<file path="config.mk">
export PLATFORM = ihp-sg13g2
export DESIGN_NAME = if_id
export DESIGN_NICKNAME = d
export VERILOG_FILES = /design/src/rtl/if_id.sv
export SDC_FILE = /design/constraint.sdc
export NUM_CORES = 1
export LEC_CHECK = 0
export ABC_AREA = 1
export BUFFER_PORTS_ARGS = -buffer_cell sg13g2_buf_2
export CAP_MARGIN = 10
export CORE_MARGIN = 22
export CORE_UTILIZATION = 53
export DETAILED_ROUTE_END_ITERATION = 7
export GPL_ROUTABILITY_DRIVEN = 1
export HOLD_SLACK_MARGIN = 0.08
export PLACE_DENSITY = 0.89
export SLEW_MARGIN = 20
export SYNTH_ARGS = -nofsm -noshare
export SYNTH_HDL_FRONTEND = slang
export SYNTH_SLANG_ARGS = --single-unit
</file>
<file path="constraint.sdc">
create_clock -name clk -period 1.19 [get_ports clk]
set_input_delay 0.119 -clock clk [delete_from_list [all_inputs] [get_ports clk]]
set_output_delay 0.119 -clock clk [all_outputs]
set_load 0.02 [all_outputs]
</file>
<file path="src/rtl/if_id.sv">
// IF/ID pipeline register with an optional 2-entry skid FIFO and a flush that can also drop one late fetch beat.
// Build option: define IF_ID_SKID_BUFFER_EN to add the skid FIFO. Without it, if_ready follows the ID stage directly.
module if_id (
    input  logic        clk,
    input  logic        rst,
    input  logic        flush,
    input  logic        if_valid,
    input  logic [31:0] if_pc,
    input  logic [31:0] if_inst,
    input  logic [31:0] if_except_type,
    input  logic        if_pc_valid,
    input  logic        if_inflight,
    input  logic        id_ready,
    output logic        if_ready,
    output logic        id_valid,
    output logic [31:0] id_pc,
    output logic [31:0] id_inst,
    output logic [31:0] id_except_type,
    output logic        id_pc_valid
);

    typedef struct packed {
        logic [31:0] pc;
        logic [31:0] inst;
        logic [31:0] except_type;
        logic        pc_valid;
    } beat_t;

    // Handshake: a beat moves on a cycle where valid && ready are both high; ready never depends
    // on valid, and a producer holds its beat unchanged until it is taken.
    beat_t in_beat;
    beat_t out_q, out_d;
    beat_t head;
    logic  id_valid_q, id_valid_d;
    logic  drop_q, drop_d;
    logic  advance;
    logic  accept;
    logic  pop;
    logic  bypass;

    assign in_beat = '{pc: if_pc, inst: if_inst, except_type: if_except_type, pc_valid: if_pc_valid};
    assign advance = !id_valid_q || id_ready;
    assign accept  = if_valid && if_ready && !flush && !drop_q;

`ifdef IF_ID_SKID_BUFFER_EN
    logic [1:0] count_q, count_d;
    logic       wr_ptr_q, wr_ptr_d;
    logic       rd_ptr_q, rd_ptr_d;
    logic       push;
    beat_t      mem_q [2];

    // While a late beat is being dropped it is always consumed, even with the FIFO full.
    assign if_ready = !flush && (drop_q || (count_q < 2'd2));
    assign pop      = advance && (count_q != 2'd0);
    assign bypass   = advance && (count_q == 2'd0) && accept;
    assign push     = accept && !bypass;
    assign head     = mem_q[rd_ptr_q];

    always_comb begin
        count_d  = count_q;
        wr_ptr_d = wr_ptr_q;
        rd_ptr_d = rd_ptr_q;
        if (flush) begin
            count_d  = 2'd0;
            wr_ptr_d = 1'b0;
            rd_ptr_d = 1'b0;
        end else begin
            if (push) wr_ptr_d = wr_ptr_q + 1'b1;
            if (pop)  rd_ptr_d = rd_ptr_q + 1'b1;
            case ({push, pop})
                2'b10:   count_d = count_q + 2'd1;
                2'b01:   count_d = count_q - 2'd1;
                default: count_d = count_q;
            endcase
        end
    end

    always_ff @(posedge clk) begin
        if (rst) begin
            count_q  <= 2'd0;
            wr_ptr_q <= 1'b0;
            rd_ptr_q <= 1'b0;
        end else begin
            count_q  <= count_d;
            wr_ptr_q <= wr_ptr_d;
            rd_ptr_q <= rd_ptr_d;
        end
    end

    // Storage needs no reset: count_q alone decides which entries are live.
    always_ff @(posedge clk) begin
        if (push) mem_q[wr_ptr_q] <= in_beat;
    end
`else
    assign if_ready = !flush && (drop_q || advance);
    assign pop      = 1'b0;
    assign bypass   = advance && accept;
    assign head     = '0;
`endif

    always_comb begin
        id_valid_d = id_valid_q;
        out_d      = out_q;
        if (flush) begin
            id_valid_d = 1'b0;
            out_d      = '0;
        end else if (advance) begin
            if (pop) begin
                id_valid_d = 1'b1;
                out_d      = head;
            end else if (bypass) begin
                id_valid_d = 1'b1;
                out_d      = in_beat;
            end else begin
                id_valid_d = 1'b0;
                out_d      = '0;
            end
        end
    end

    // A repeated flush must not forget a late beat that is still owed.
    always_comb begin
        drop_d = drop_q;
        if (flush) begin
            drop_d = drop_q || if_inflight;
        end else if (drop_q && if_valid) begin
            drop_d = 1'b0;
        end
    end

    always_ff @(posedge clk) begin
        if (rst) begin
            id_valid_q <= 1'b0;
            out_q      <= '0;
            drop_q     <= 1'b0;
        end else begin
            id_valid_q <= id_valid_d;
            out_q      <= out_d;
            drop_q     <= drop_d;
        end
    end

    assign id_valid       = id_valid_q;
    assign id_pc          = out_q.pc;
    assign id_inst        = out_q.inst;
    assign id_except_type = out_q.except_type;
    assign id_pc_valid    = out_q.pc_valid;

endmodule

</file>
==> Word-level counts from Yosys, hierarchy flattened <==
Index checks and enable logic that the tools add are counted.
{ "classes": {"n_mux": 4, "eq_ne": 0, "n_bitwise": 0, "n_div": 0, "n_addsub": 0, "n_reduce_logical": 14, "shift": 0, "n_mul": 0, "n_lt_le_gt_ge": 0} }
{ "op_table": {"columns": ["operator", "count"], "rows": [
  ["$mux 97", 1],
  ["$logic_and 1x1->1", 6],
  ["$logic_not 1->1", 3],
  ["$logic_or 1x1->1", 3],
  ["$mux 1", 3],
  ["$reduce_bool 2->1", 1],
  ["$reduce_or 2->1", 1]
]} }
{ "totals": {"regBits": 99, "n_memories": 0, "latchBits": 0, "inputBits": 103, "ram_bits": 0, "rom_bits": 0, "wordCells": 24} }

==> Longest topological paths before layout <==
Gate-level depths: netlist of the first run.
{ "logic_depth": {"depth_word": 9, "mapped_depth": 7} }

==> Worst setup path after synthesis of the first run <==
No wires, ideal clock.
{ "synth_timing": {"kind": "reg-to-output", "start": "register id_valid_q, in the netlist id_valid", "end": "output if_ready", "stages_incl_launch_ff": 5, "n_path_buf": 1, "t_arrival_ps": 690, "setup_slack_ps": 381, "path_cell_list": "dfrbpq_1 nand2_2 inv_4 buf_1 a21oi_1"} }
{ "synth_between": {"elab_chain_len": 4} }
{ "synth_lines": {"columns": ["element", "line_no", "source"], "rows": [
  ["from (decl)", "34", "logic id_valid_q, id_valid_d;"],
  ["from (signal assigned)", "137", "id_valid_q <= id_valid_d;"],
  ["$logic_not 1->1", "42", "assign advance = !id_valid_q || id_ready;"],
  ["$logic_or 1x1->1", "42", null],
  ["$logic_or 1x1->1", "95", "assign if_ready = !flush && (drop_q || advance);"],
  ["$logic_and 1x1->1", "95", null],
  ["to (decl)", "14", "output logic if_ready,"]
]} }
Every way passes these cells.

==> Worst setup path in the final report of the first run <==
{ "layout_timing": {"start": "input id_ready", "end": "register out_q, in the netlist id_except_type[1]"} }
{ "layout_between": {"elab_chain_len": 8} }
{ "layout_lines": {"columns": ["element", "line_no", "source"], "rows": [
  ["from (decl)", "13", "input logic id_ready,"],
  ["$logic_or 1x1->1 (*)", "42", null],
  ["$logic_or 1x1->1", "95", null],
  ["$logic_and 1x1->1", "95", null],
  ["$logic_and 1x1->1 (3 in series)", "43", "assign accept = if_valid && if_ready && !flush && !drop_q;"],
  ["$logic_and 1x1->1", "97", "assign bypass = advance && accept;"],
  ["$mux 97", "111", "end else if (bypass) begin"],
  ["to (signal assigned)", "138", "out_q <= out_d;"],
  ["to (decl)", "32", "beat_t out_q, out_d;"]
]} }
Mark *: on every way between the ends. The rest lies on a longest branch, timed or not.
A chain may end at the register's enable or synchronous reset.

==> qor.yml, run 1 <==
synth:
  synth_area_leaders: "dfrbpq_1 (61%), a21oi_1 (11%), nand3_1 (11%)"
  synth.avg_cell_area_um2: 17.8
  yosys.area.top_type: "dfrbpq_1"
  synth.top_cell.area_share: 0.607
  ys_seq_elements: 99
  yosysWarnings: 1
  synth_area_um2: 7990
  yosysSeqAreaShare: 0.607
  synthCells: 448
  ys_top_cells_by_count: "a21oi_1 (99), dfrbpq_1 (99), nand2_1 (97), nand3_1 (97), buf_2 (16)"
  synthFlopType: "dfrbpq_1"
  synth_cell_types: 19
global_routing:
  grt.total_usage: 0.134
  grt_pass1_wl_um: 41500
  grt_start_max_net_pins: 17
  antenna_found_initial: 0
  grt_pass1_vias: 5169
  overflow: 0
setup_path:
  max_stage_delay_ps: 360
  start_kind: "input port"
  critPathKind: "input port to flop"
  cp_num_buf_inv: 6
  cp_slowest_cell: "dlygate4sd3_1"
  path_cells: "dlygate4sd3_1 > buf_2 > inv_2 > nand2_2 > inv_4 > buf_2 > buf_1 > nand2_1 > a21oi_1"
  cp-end-kind: "flop"
  crit_arrival_ps: 1320
  cp_data_required_time_ps: 1380
  worstPathMaxFanout: 7
  cp_top_family: "buffers and inverters"
  path_common_cell: "buf_2"
timing:
  post-route-min-period_ps: 1130
  rsz0062_at_grt: "false"
  maxSlewHeadroom: 0.893
  setup_viol_count_final: 0
  post-route-period-util: 0.950
  finalHoldViolCount: 0
  fin_ws_ps: 59.7
  maxSlewViolCount: 0
  skew_ps: 6.71
  drv_fanout: 1
  tightest_slew_ps: 267
  fin_tns_setup_ps: 0
  fmax_mhz: 885
flow_run:
  maxCapViolations: 0
pwr:
  p_sw_frac: 0.172
  power_frac_clock: 0.264
  pwr-share-comb: 0.105
  leakagePower_nw: 249
  p_seq_frac: 0.631
  vdd_drop_max_v: 0.00894
  powerDensity_nw_per_um2: 565
  p_switching_mw: 1.25
  internal_power_mw: 6.01
clock_tree:
  cts.clk_slew.worst_paths_ps: 40
  insertion_delay_ps: 340
  h-tree-depth: 4
  clock-sinks: 99
  numCtsBuffers: 17
  cts_tree: "done"
  clock-root-buffer: "buf_4"
  clk_path_buf_depth: 2
min_path:
  min_path_type: "input port to flop"
floorplanning:
  die_w_um: 167
  start_util: 0.539
  die_h_um: 167
  tap-cell-count: 0
  core_um2: 14800
  ioPinCount: 202
  rows: 32
  dieArea_um2: 27800
routing:
  vias: 5254
  wire_per_inst_um: 30.6
  first_pass_iters: 5
  drtIter0Drc: 545
  drtAntennaViolNets: 0
  drc: 0
  wl_um: 27700
  vias_per_cell: 5.79
finish:
  multi_input_area_um2: 2560
  register_area_um2: 4850
  fill_cells: 439
  nNetsFinal: 999
  drive_gt1_frac: 0.276
  diodes: 0
  area_delta_synth_final_pct: 60.9
  fin_util: 0.868
  instances_no_fill: 907
place:
  place_inst: 776
  gp_congestion: 0.608
  hpwl_um: 17500
  port-buffer-count: 201
  place_worst_setup_slack_ps: 118
status:
  violations: "max-fanout violations"
  status: "finished, violations left"
logic make-up after synthesis:
logic type / share of synthesized area
flops: 0.607
simple gates: 0.206
other cells: 0.000909
buf+inv: 0.0716
compound gates: 0.114
path summary, 6_finish.rpt:
kind | from | to | slack (ps) | depth (start not counted)
worst min register to register | id_pc[20] | id_pc[20] | 300 | 2
worst max register to register | drop_q | id_except_type[25] | 70 | 5
worst max-delay path | id_ready | id_except_type[1] | 60 | 9
worst min-delay path | flush | id_pc[14] | 130 | 5
worst min-delay path: cells and delay by family:
family,cells,cell delay (ps)
AO/OA/AOI/OAI,2,90
buffers and inverters,2,170
AND/OR/NAND/NOR,1,40
stage by stage:
stage	hold WS, ps	instance area (um2)	power, mW
3_5_place_dp	261	10700	5.14
2_1_floorplan	178	8700	4.89
6_report	125	12800	7.27
4_1_cts	106	12800	7.21
5_1_grt	119	12800	7.44
3_3_place_gp	248	10700	5.12
layout by cell type (no fill, tap or decap):
cell type and instances:
buf_2 212, dlygate4sd3_1 100, a21oi_1 99, dfrbpq_1 99, tiehi 99, nand3_1 97
nand2_1 97, buf_1 47, buf_8 25, inv_1 14, buf_4 6, nor2_1 3
inv_2 2, nand2_2 1, inv_4 1, a21oi_2 1, nor2_2 1, or2_1 1
nor3_1 1, buf_16 1
routing by layer:
metal / track usage / wire [um] / vias to the layer above
Metal5: 0 / 49 / -
Metal4: 0.0102 / 2490 / 8
Metal3: 0.181 / 10900 / 376
Metal2: 0.370 / 14300 / 2459
Metal1: - / - / 2411
sequential cells by signal, summed over array words and instances (netlist names):
name	count
drop_q	1
id_except_type	32
id_inst	32
id_pc	32
id_pc_valid	1
id_valid	1
power by group through the flow:
stage	registers [mW]	logic [mW]	clock network (mW)
floorplan	4.66	0.237	0
global placement	4.63	0.489	0
detailed placement	4.63	0.505	0
CTS	4.58	0.713	1.92
global route	4.58	0.817	2.05
finish	4.58	0.765	1.92
layout make-up:
type,instances,area share
clock inverters,13,0.00551
multi-input cells,301,0.199
inverters,4,0.00240
tie cells,99,0.0559
clock buffers,17,0.0305
flip-flops and latches,99,0.377
repair buffers,374,0.329
repair_timing:
action	CTS	global route
pin swaps	0	1
endpoints found under the setup margin	1	12
cloned	0	0
setup buffers	0	1
hold endpoints to repair	98	0
gates resized for setup	1	1
hold buffers	100	0
(Power assumes the default switching activity.)
==> inputs of run 2 (changes only) <==
--- a/config.mk
+++ b/config.mk
@@ -5,15 +5,14 @@
 export SDC_FILE = /design/constraint.sdc
 export NUM_CORES = 1
 export LEC_CHECK = 0
-export ABC_AREA = 1
 export BUFFER_PORTS_ARGS = -buffer_cell sg13g2_buf_2
 export CAP_MARGIN = 10
 export CORE_MARGIN = 22
-export CORE_UTILIZATION = 53
+export CORE_UTILIZATION = 35
 export DETAILED_ROUTE_END_ITERATION = 7
 export GPL_ROUTABILITY_DRIVEN = 1
 export HOLD_SLACK_MARGIN = 0.08
-export PLACE_DENSITY = 0.89
+export PLACE_DENSITY = 0.63
 export SLEW_MARGIN = 20
 export SYNTH_ARGS = -nofsm -noshare
 export SYNTH_HDL_FRONTEND = slang
==> qor.yml, run 2 <==
setup_path:
  rr_worst_depth: 7
  critPathKind: "input port to flop"
  rrSetupSlack_ps: 90
  r2r_start: "id_valid"
  cp_data_required_time_ps: 1340
  start_kind: "input port"
  crit_arrival_ps: 1290
  reg2reg_to: "id_pc[7]"
  worstPathMaxFanout: 7
  cp-end-kind: "flop"
global_routing:
  grt_pass1_vias: 4551
  grt_start_max_net_pins: 17
  antenna_found_initial: 0
  overflow: 0
  grt_pass1_wl_um: 32300
  grt.total_usage: 0.0792
floorplanning:
  core_um2: 21100
  die_w_um: 191
  tap-cell-count: 0
  rows: 38
  die_h_um: 191
  start_util: 0.360
  ioPinCount: 202
  dieArea_um2: 36600
timing:
  finalHoldViolCount: 0
  fin_hold_ws_ps: 115
  tightest_slew_ps: 176
  drv_fanout: 1
  rsz0062_at_grt: "true"
  post-route-period-util: 0.961
  maxSlewHeadroom: 0.930
  setup_viol_count_final: 0
  post-route-min-period_ps: 1140
  maxSlewViolCount: 0
  skew_ps: 2.50
  fmax_mhz: 875
  fin_tns_setup_ps: 0
min_path:
  min_path_type: "input port to flop"
  hold_end: "id_valid"
  min_from: "if_valid"
  whs_path_depth: 4
pwr:
  power_frac_clock: 0.366
  p_switching_mw: 1.34
  leakagePower_nw: 627
  internal_power_mw: 7.02
  powerDensity_nw_per_um2: 657
  pwr-share-comb: 0.079
  p_seq_frac: 0.555
  p_sw_frac: 0.160
  vdd_drop_max_v: 0.00643
synth:
  synthFlopType: "dfrbpq_1"
  synth.top_cell.area_share: 0.639
  synth.avg_cell_area_um2: 17.4
  synth_cell_types: 15
  synth_comb_area_leader: "simple AND/OR/NAND/NOR gates"
  synth_area_um2: 7590
  synthCells: 435
  ys_seq_elements: 99
  synthXorXnorAreaFrac: 0
  yosys.area.top_type: "dfrbpq_1"
  yosysWarnings: 1
  yosysSeqAreaShare: 0.639
  synth_compound_area_frac: 0.120
  synth_simple_gate_area_frac: 0.123
  synth_area_leaders: "dfrbpq_1 (64%), o21ai_1 (12%), nand3_1 (12%)"
  synthMuxAreaShare: 0
  ys_top_cells_by_count: "dfrbpq_1 (99), inv_1 (99), o21ai_1 (98), nand3_1 (97), buf_1 (18)"
clock_tree:
  h-tree-depth: 4
  insertion_delay_ps: 290
  clock-sinks: 99
  clock-root-buffer: "buf_8"
  clk_path_buf_depth: 2
  cts_tree: "done"
  numCtsBuffers: 17
  cts.clk_slew.worst_paths_ps: 30
finish:
  fin_util: 0.603
  final_area_um2: 12700
  area_delta_synth_final_pct: 67.7
  nNetsFinal: 980
  final_cell_mix: "buf_2 (224), inv_1 (112), dfrbpq_1 (99), tiehi (99), dlygate4sd3_1 (99)"
  instances_no_fill: 888
  drive_gt1_frac: 0.276
  final_common_cell: "buf_2"
  diodes: 0
routing:
  drc: 0
  vias_per_cell: 4.74
  drtIter0Drc: 173
  first_pass_iters: 4
  wl_um: 21500
  vias: 4208
  wire_per_inst_um: 24.2
  drtAntennaViolNets: 0
status:
  violations: "max-fanout violations"
  status: "finished, violations left"
place:
  gp_congestion: 0.584
  placed_area_um2: 10200
  place_inst: 756
  hpwl_um: 16200
  port-buffer-count: 201
flow_run:
  maxCapViolations: 0
run 2: changes by cell type after synthesis, sizes merged:
cell and change:
buf -10, nor2b +2, or2 -1, nand2 -98, o21ai +98, nor2 -2
nor3 -1, nand3b +1, a22oi +1, nand2b +1, inv +95, a21oi -99
run 2: metal layers:
metal   global-route usage  wire length [um]
Metal4                   0               324
Metal2               0.197             11400
Metal5                   0                 0
Metal3               0.128              9770
run 2: power groups by stage:
stage	Clock (mW)	Combinational, mW	Sequential, mW
after floorplan	0	0.167	4.72
after global placement	0	0.439	4.68
after detailed placement	0	0.444	4.68
after CTS	3.15	0.647	4.64
after global routing	3.25	0.720	4.64
final	3.06	0.664	4.64
run 2: logic make-up (layout without fill, tap and decap cells):
group / after synthesis / in the layout
other cells: 1 / 99
buf+inv: 132 / 487
simple gates: 103 / 103
flops: 99 / 99
compound gates: 100 / 100
run 2: repair_timing:
item,4_1_cts,5_1_grt
hold buffers,99,0
setup buffers,0,3
endpoints found under the hold margin,98,0
endpoints found under the setup margin,0,46
resized for setup,0,13
run 2: final cells by class:
type	instances	area, um2
Tie cell	99	719
Inverter	99	539
Fill cell	1103	8370
Clock inverter	13	70.8
Sequential cell	99	4850
Timing Repair Buffer	358	3960
Clock buffer	17	749
Multi-Input combinational cell	203	1840
run 2: metrics by stage:
stage / setup WS, ps / total power [mW]
floorplan: 232 / 4.89
detailed placement: 63.9 / 5.13
global placement: 121 / 5.12
finish: 46.6 / 8.36
CTS: 2.75 / 8.44
global route: -6.24 / 8.62
run 2: critical path, stage by stage:
cell           delay, ps
dlygate4sd3_1        380
buf_2                 90
nor2_1                90
nand3b_1             190
buf_2                170
buf_1                130
o21ai_1              120
run 2: how the worst max path moves through the flow:
stage	startpoint	end	slack (ps)	cells past startpoint
2_1_floorplan	id_valid	id_inst[16]	230	7
3_3_place_gp	flush	id_pc[6]	120	7
3_5_place_dp	flush	id_pc[0]	60	7
4_1_cts	id_valid	if_ready	3	5
5_1_grt	rst	id_pc[10]	-6	7
6_report	rst	id_pc[10]	50	7
==> inputs of run 3 (changes only) <==
--- a/config.mk
+++ b/config.mk
@@ -12,7 +12,7 @@
 export DETAILED_ROUTE_END_ITERATION = 7
 export GPL_ROUTABILITY_DRIVEN = 1
 export HOLD_SLACK_MARGIN = 0.08
-export PLACE_DENSITY = 0.63
+export PLACE_DENSITY = 0.65
 export SLEW_MARGIN = 20
 export SYNTH_ARGS = -nofsm -noshare
 export SYNTH_HDL_FRONTEND = slang
==> constraint.sdc (replaced) <==
create_clock -name clk -period 1.05 [get_ports clk]
set_input_delay 0.105 -clock clk [delete_from_list [all_inputs] [get_ports clk]]
set_output_delay 0.105 -clock clk [all_outputs]
set_load 0.02 [all_outputs]
==> qor.yml, run 3 (same netlist as run 2, synthesis figures left out) <==
floorplanning:
  tap-cell-count: 0
  rows: 38
  core_um2: 21100
  start_util: 0.360
  die_w_um: 191
  ioPinCount: 202
  dieArea_um2: 36600
  die_h_um: 191
timing:
  maxSlewViolCount: 0
  drv_fanout: 1
  setup_viol_count_final: 0
  post-route-period-util: 0.971
  fmax_mhz: 981
  maxSlewHeadroom: 0.933
  skew_ps: 5.50
  fin_tns_setup_ps: 0
  fin_ws_ps: 30.9
  rsz0062_at_grt: "true"
  finalHoldViolCount: 0
  tightest_slew_ps: 167
  post-route-min-period_ps: 1020
routing:
  drtIter0Drc: 199
  first_pass_iters: 4
  wl_um: 22500
  wl_metal4_um: 349
  drc: 0
  vias_per_cell: 4.81
  drtAntennaViolNets: 0
  wire_per_inst_um: 24.9
  wl_metal2_um: 12600
  metal3_length_um: 9570
  vias: 4356
flow_run:
  maxCapViolations: 0
global_routing:
  grt_pass1_vias: 4516
  antenna_found_initial: 0
  grt_pass1_wl_um: 33200
  grt.total_usage: 0.0814
  grt_start_max_net_pins: 17
  overflow: 0
place:
  place_worst_setup_slack_ps: -65.8
  port-buffer-count: 201
  gp_congestion: 0.583
  hpwl_um: 16400
  placed_area_um2: 10500
setup_path:
  cp_data_required_time_ps: 940
  cp_num_buf_inv: 3
  crit_arrival_ps: 910
  worstPathMaxFanout: 4
  critPathKind: "flop to output pin"
  max_stage_delay_ps: 180
  cp_top_family: "buffers and inverters"
  start_kind: "flop"
  path_cells: "nor2b_2 > buf_2 > buf_8 > a21oi_2 > buf_8"
  cp-end-kind: "output pin"
  cp_slowest_cell: "dfrbpq_2"
  path_common_cell: "buf_8"
finish:
  final_area_um2: 13100
  final_common_cell: "buf_2"
  drive_gt1_frac: 0.291
  nNetsFinal: 997
  final_cell_mix: "buf_2 (216), inv_1 (112), tiehi (99), dlygate4sd3_1 (99), o21ai_1 (98)"
  diodes: 0
  fill_cells: 1034
  area_delta_synth_final_pct: 73.0
pwr:
  power_mw: 9.53
  vdd_drop_max_v: 0.0203
  leakagePower_nw: 620
  powerDensity_nw_per_um2: 726
min_path:
  min_path_type: "input port to flop"
clock_tree:
  cts.clk_slew.worst_paths_ps: 30
  clock-root-buffer: "buf_8"
  cts_tree: "done"
  clock-sinks: 99
  numCtsBuffers: 17
  insertion_delay_ps: 290
  clk_path_buf_depth: 2
  h-tree-depth: 4
status:
  violations: "max-fanout violations"
  status: "finished, violations left"
## run 3: cell types whose count changed in the layout (fill, tap and decap cells not counted), sizes merged
cell,delta
buf,+17
## run 3: cell type report
cell class,count,area [um2],share of cell area
inverters,99,539,0.0410
repair buffers,375,4340,0.331
clock inverters,13,70.8,0.00539
tie cells,99,719,0.0547
multi-input cells,203,1860,0.141
flip-flops and latches,99,4850,0.370
clock buffers,17,749,0.0571
## run 3: stage by stage
step | hold WS [ps] | utilization | instances
finish | 185 | 0.622 | 905
global placement | 228 | 0.496 | 764
detailed placement | 244 | 0.496 | 764
global route | 206 | 0.622 | 905
floorplan | 161 | - | 533
CTS | 143 | 0.613 | 894
## run 3: worst paths after layout
path / start / to / slack, ps / cells after the start
setup reg to reg: id_valid / id_inst[3] / 70 / 6
hold reg to reg: id_except_type[0] / id_except_type[0] / 290 / 2
hold / removal: id_ready / id_except_type[1] / 190 / 6
setup / recovery: id_valid / if_ready / 30 / 5
## run 3: power breakdown
part | switching (mW) | internal (mW)
clock network | 1.14 | 2.32
logic | 0.356 | 0.459
registers | 0.0328 | 5.23
total | 1.52 | 8.00
## run 3: metal layers
layer / vias to the layer above / track usage / part of all wire
Metal1: 2311 / - / -
Metal5: - / 0 / 0
Metal2: 1979 / 0.214 / 0.56
Metal4: 0 / 0.000368 / 0.016
Metal3: 66 / 0.122 / 0.43
## run 3: timing repair
item / 4_1_cts / 5_1_grt
setup buffers: 1 / 11
hold buffers: 99 / 0
setup endpoints to repair: 27 / 60
pin swaps: 1 / 5
resized for setup: 4 / 18
hold endpoints to repair: 98 / 0
## run 3: worst min-delay path: stages
cell and delay (ps):
buf_2 60, nor2b_2 30, buf_2 80, buf_8 80
nand3_1 40, o21ai_1 40
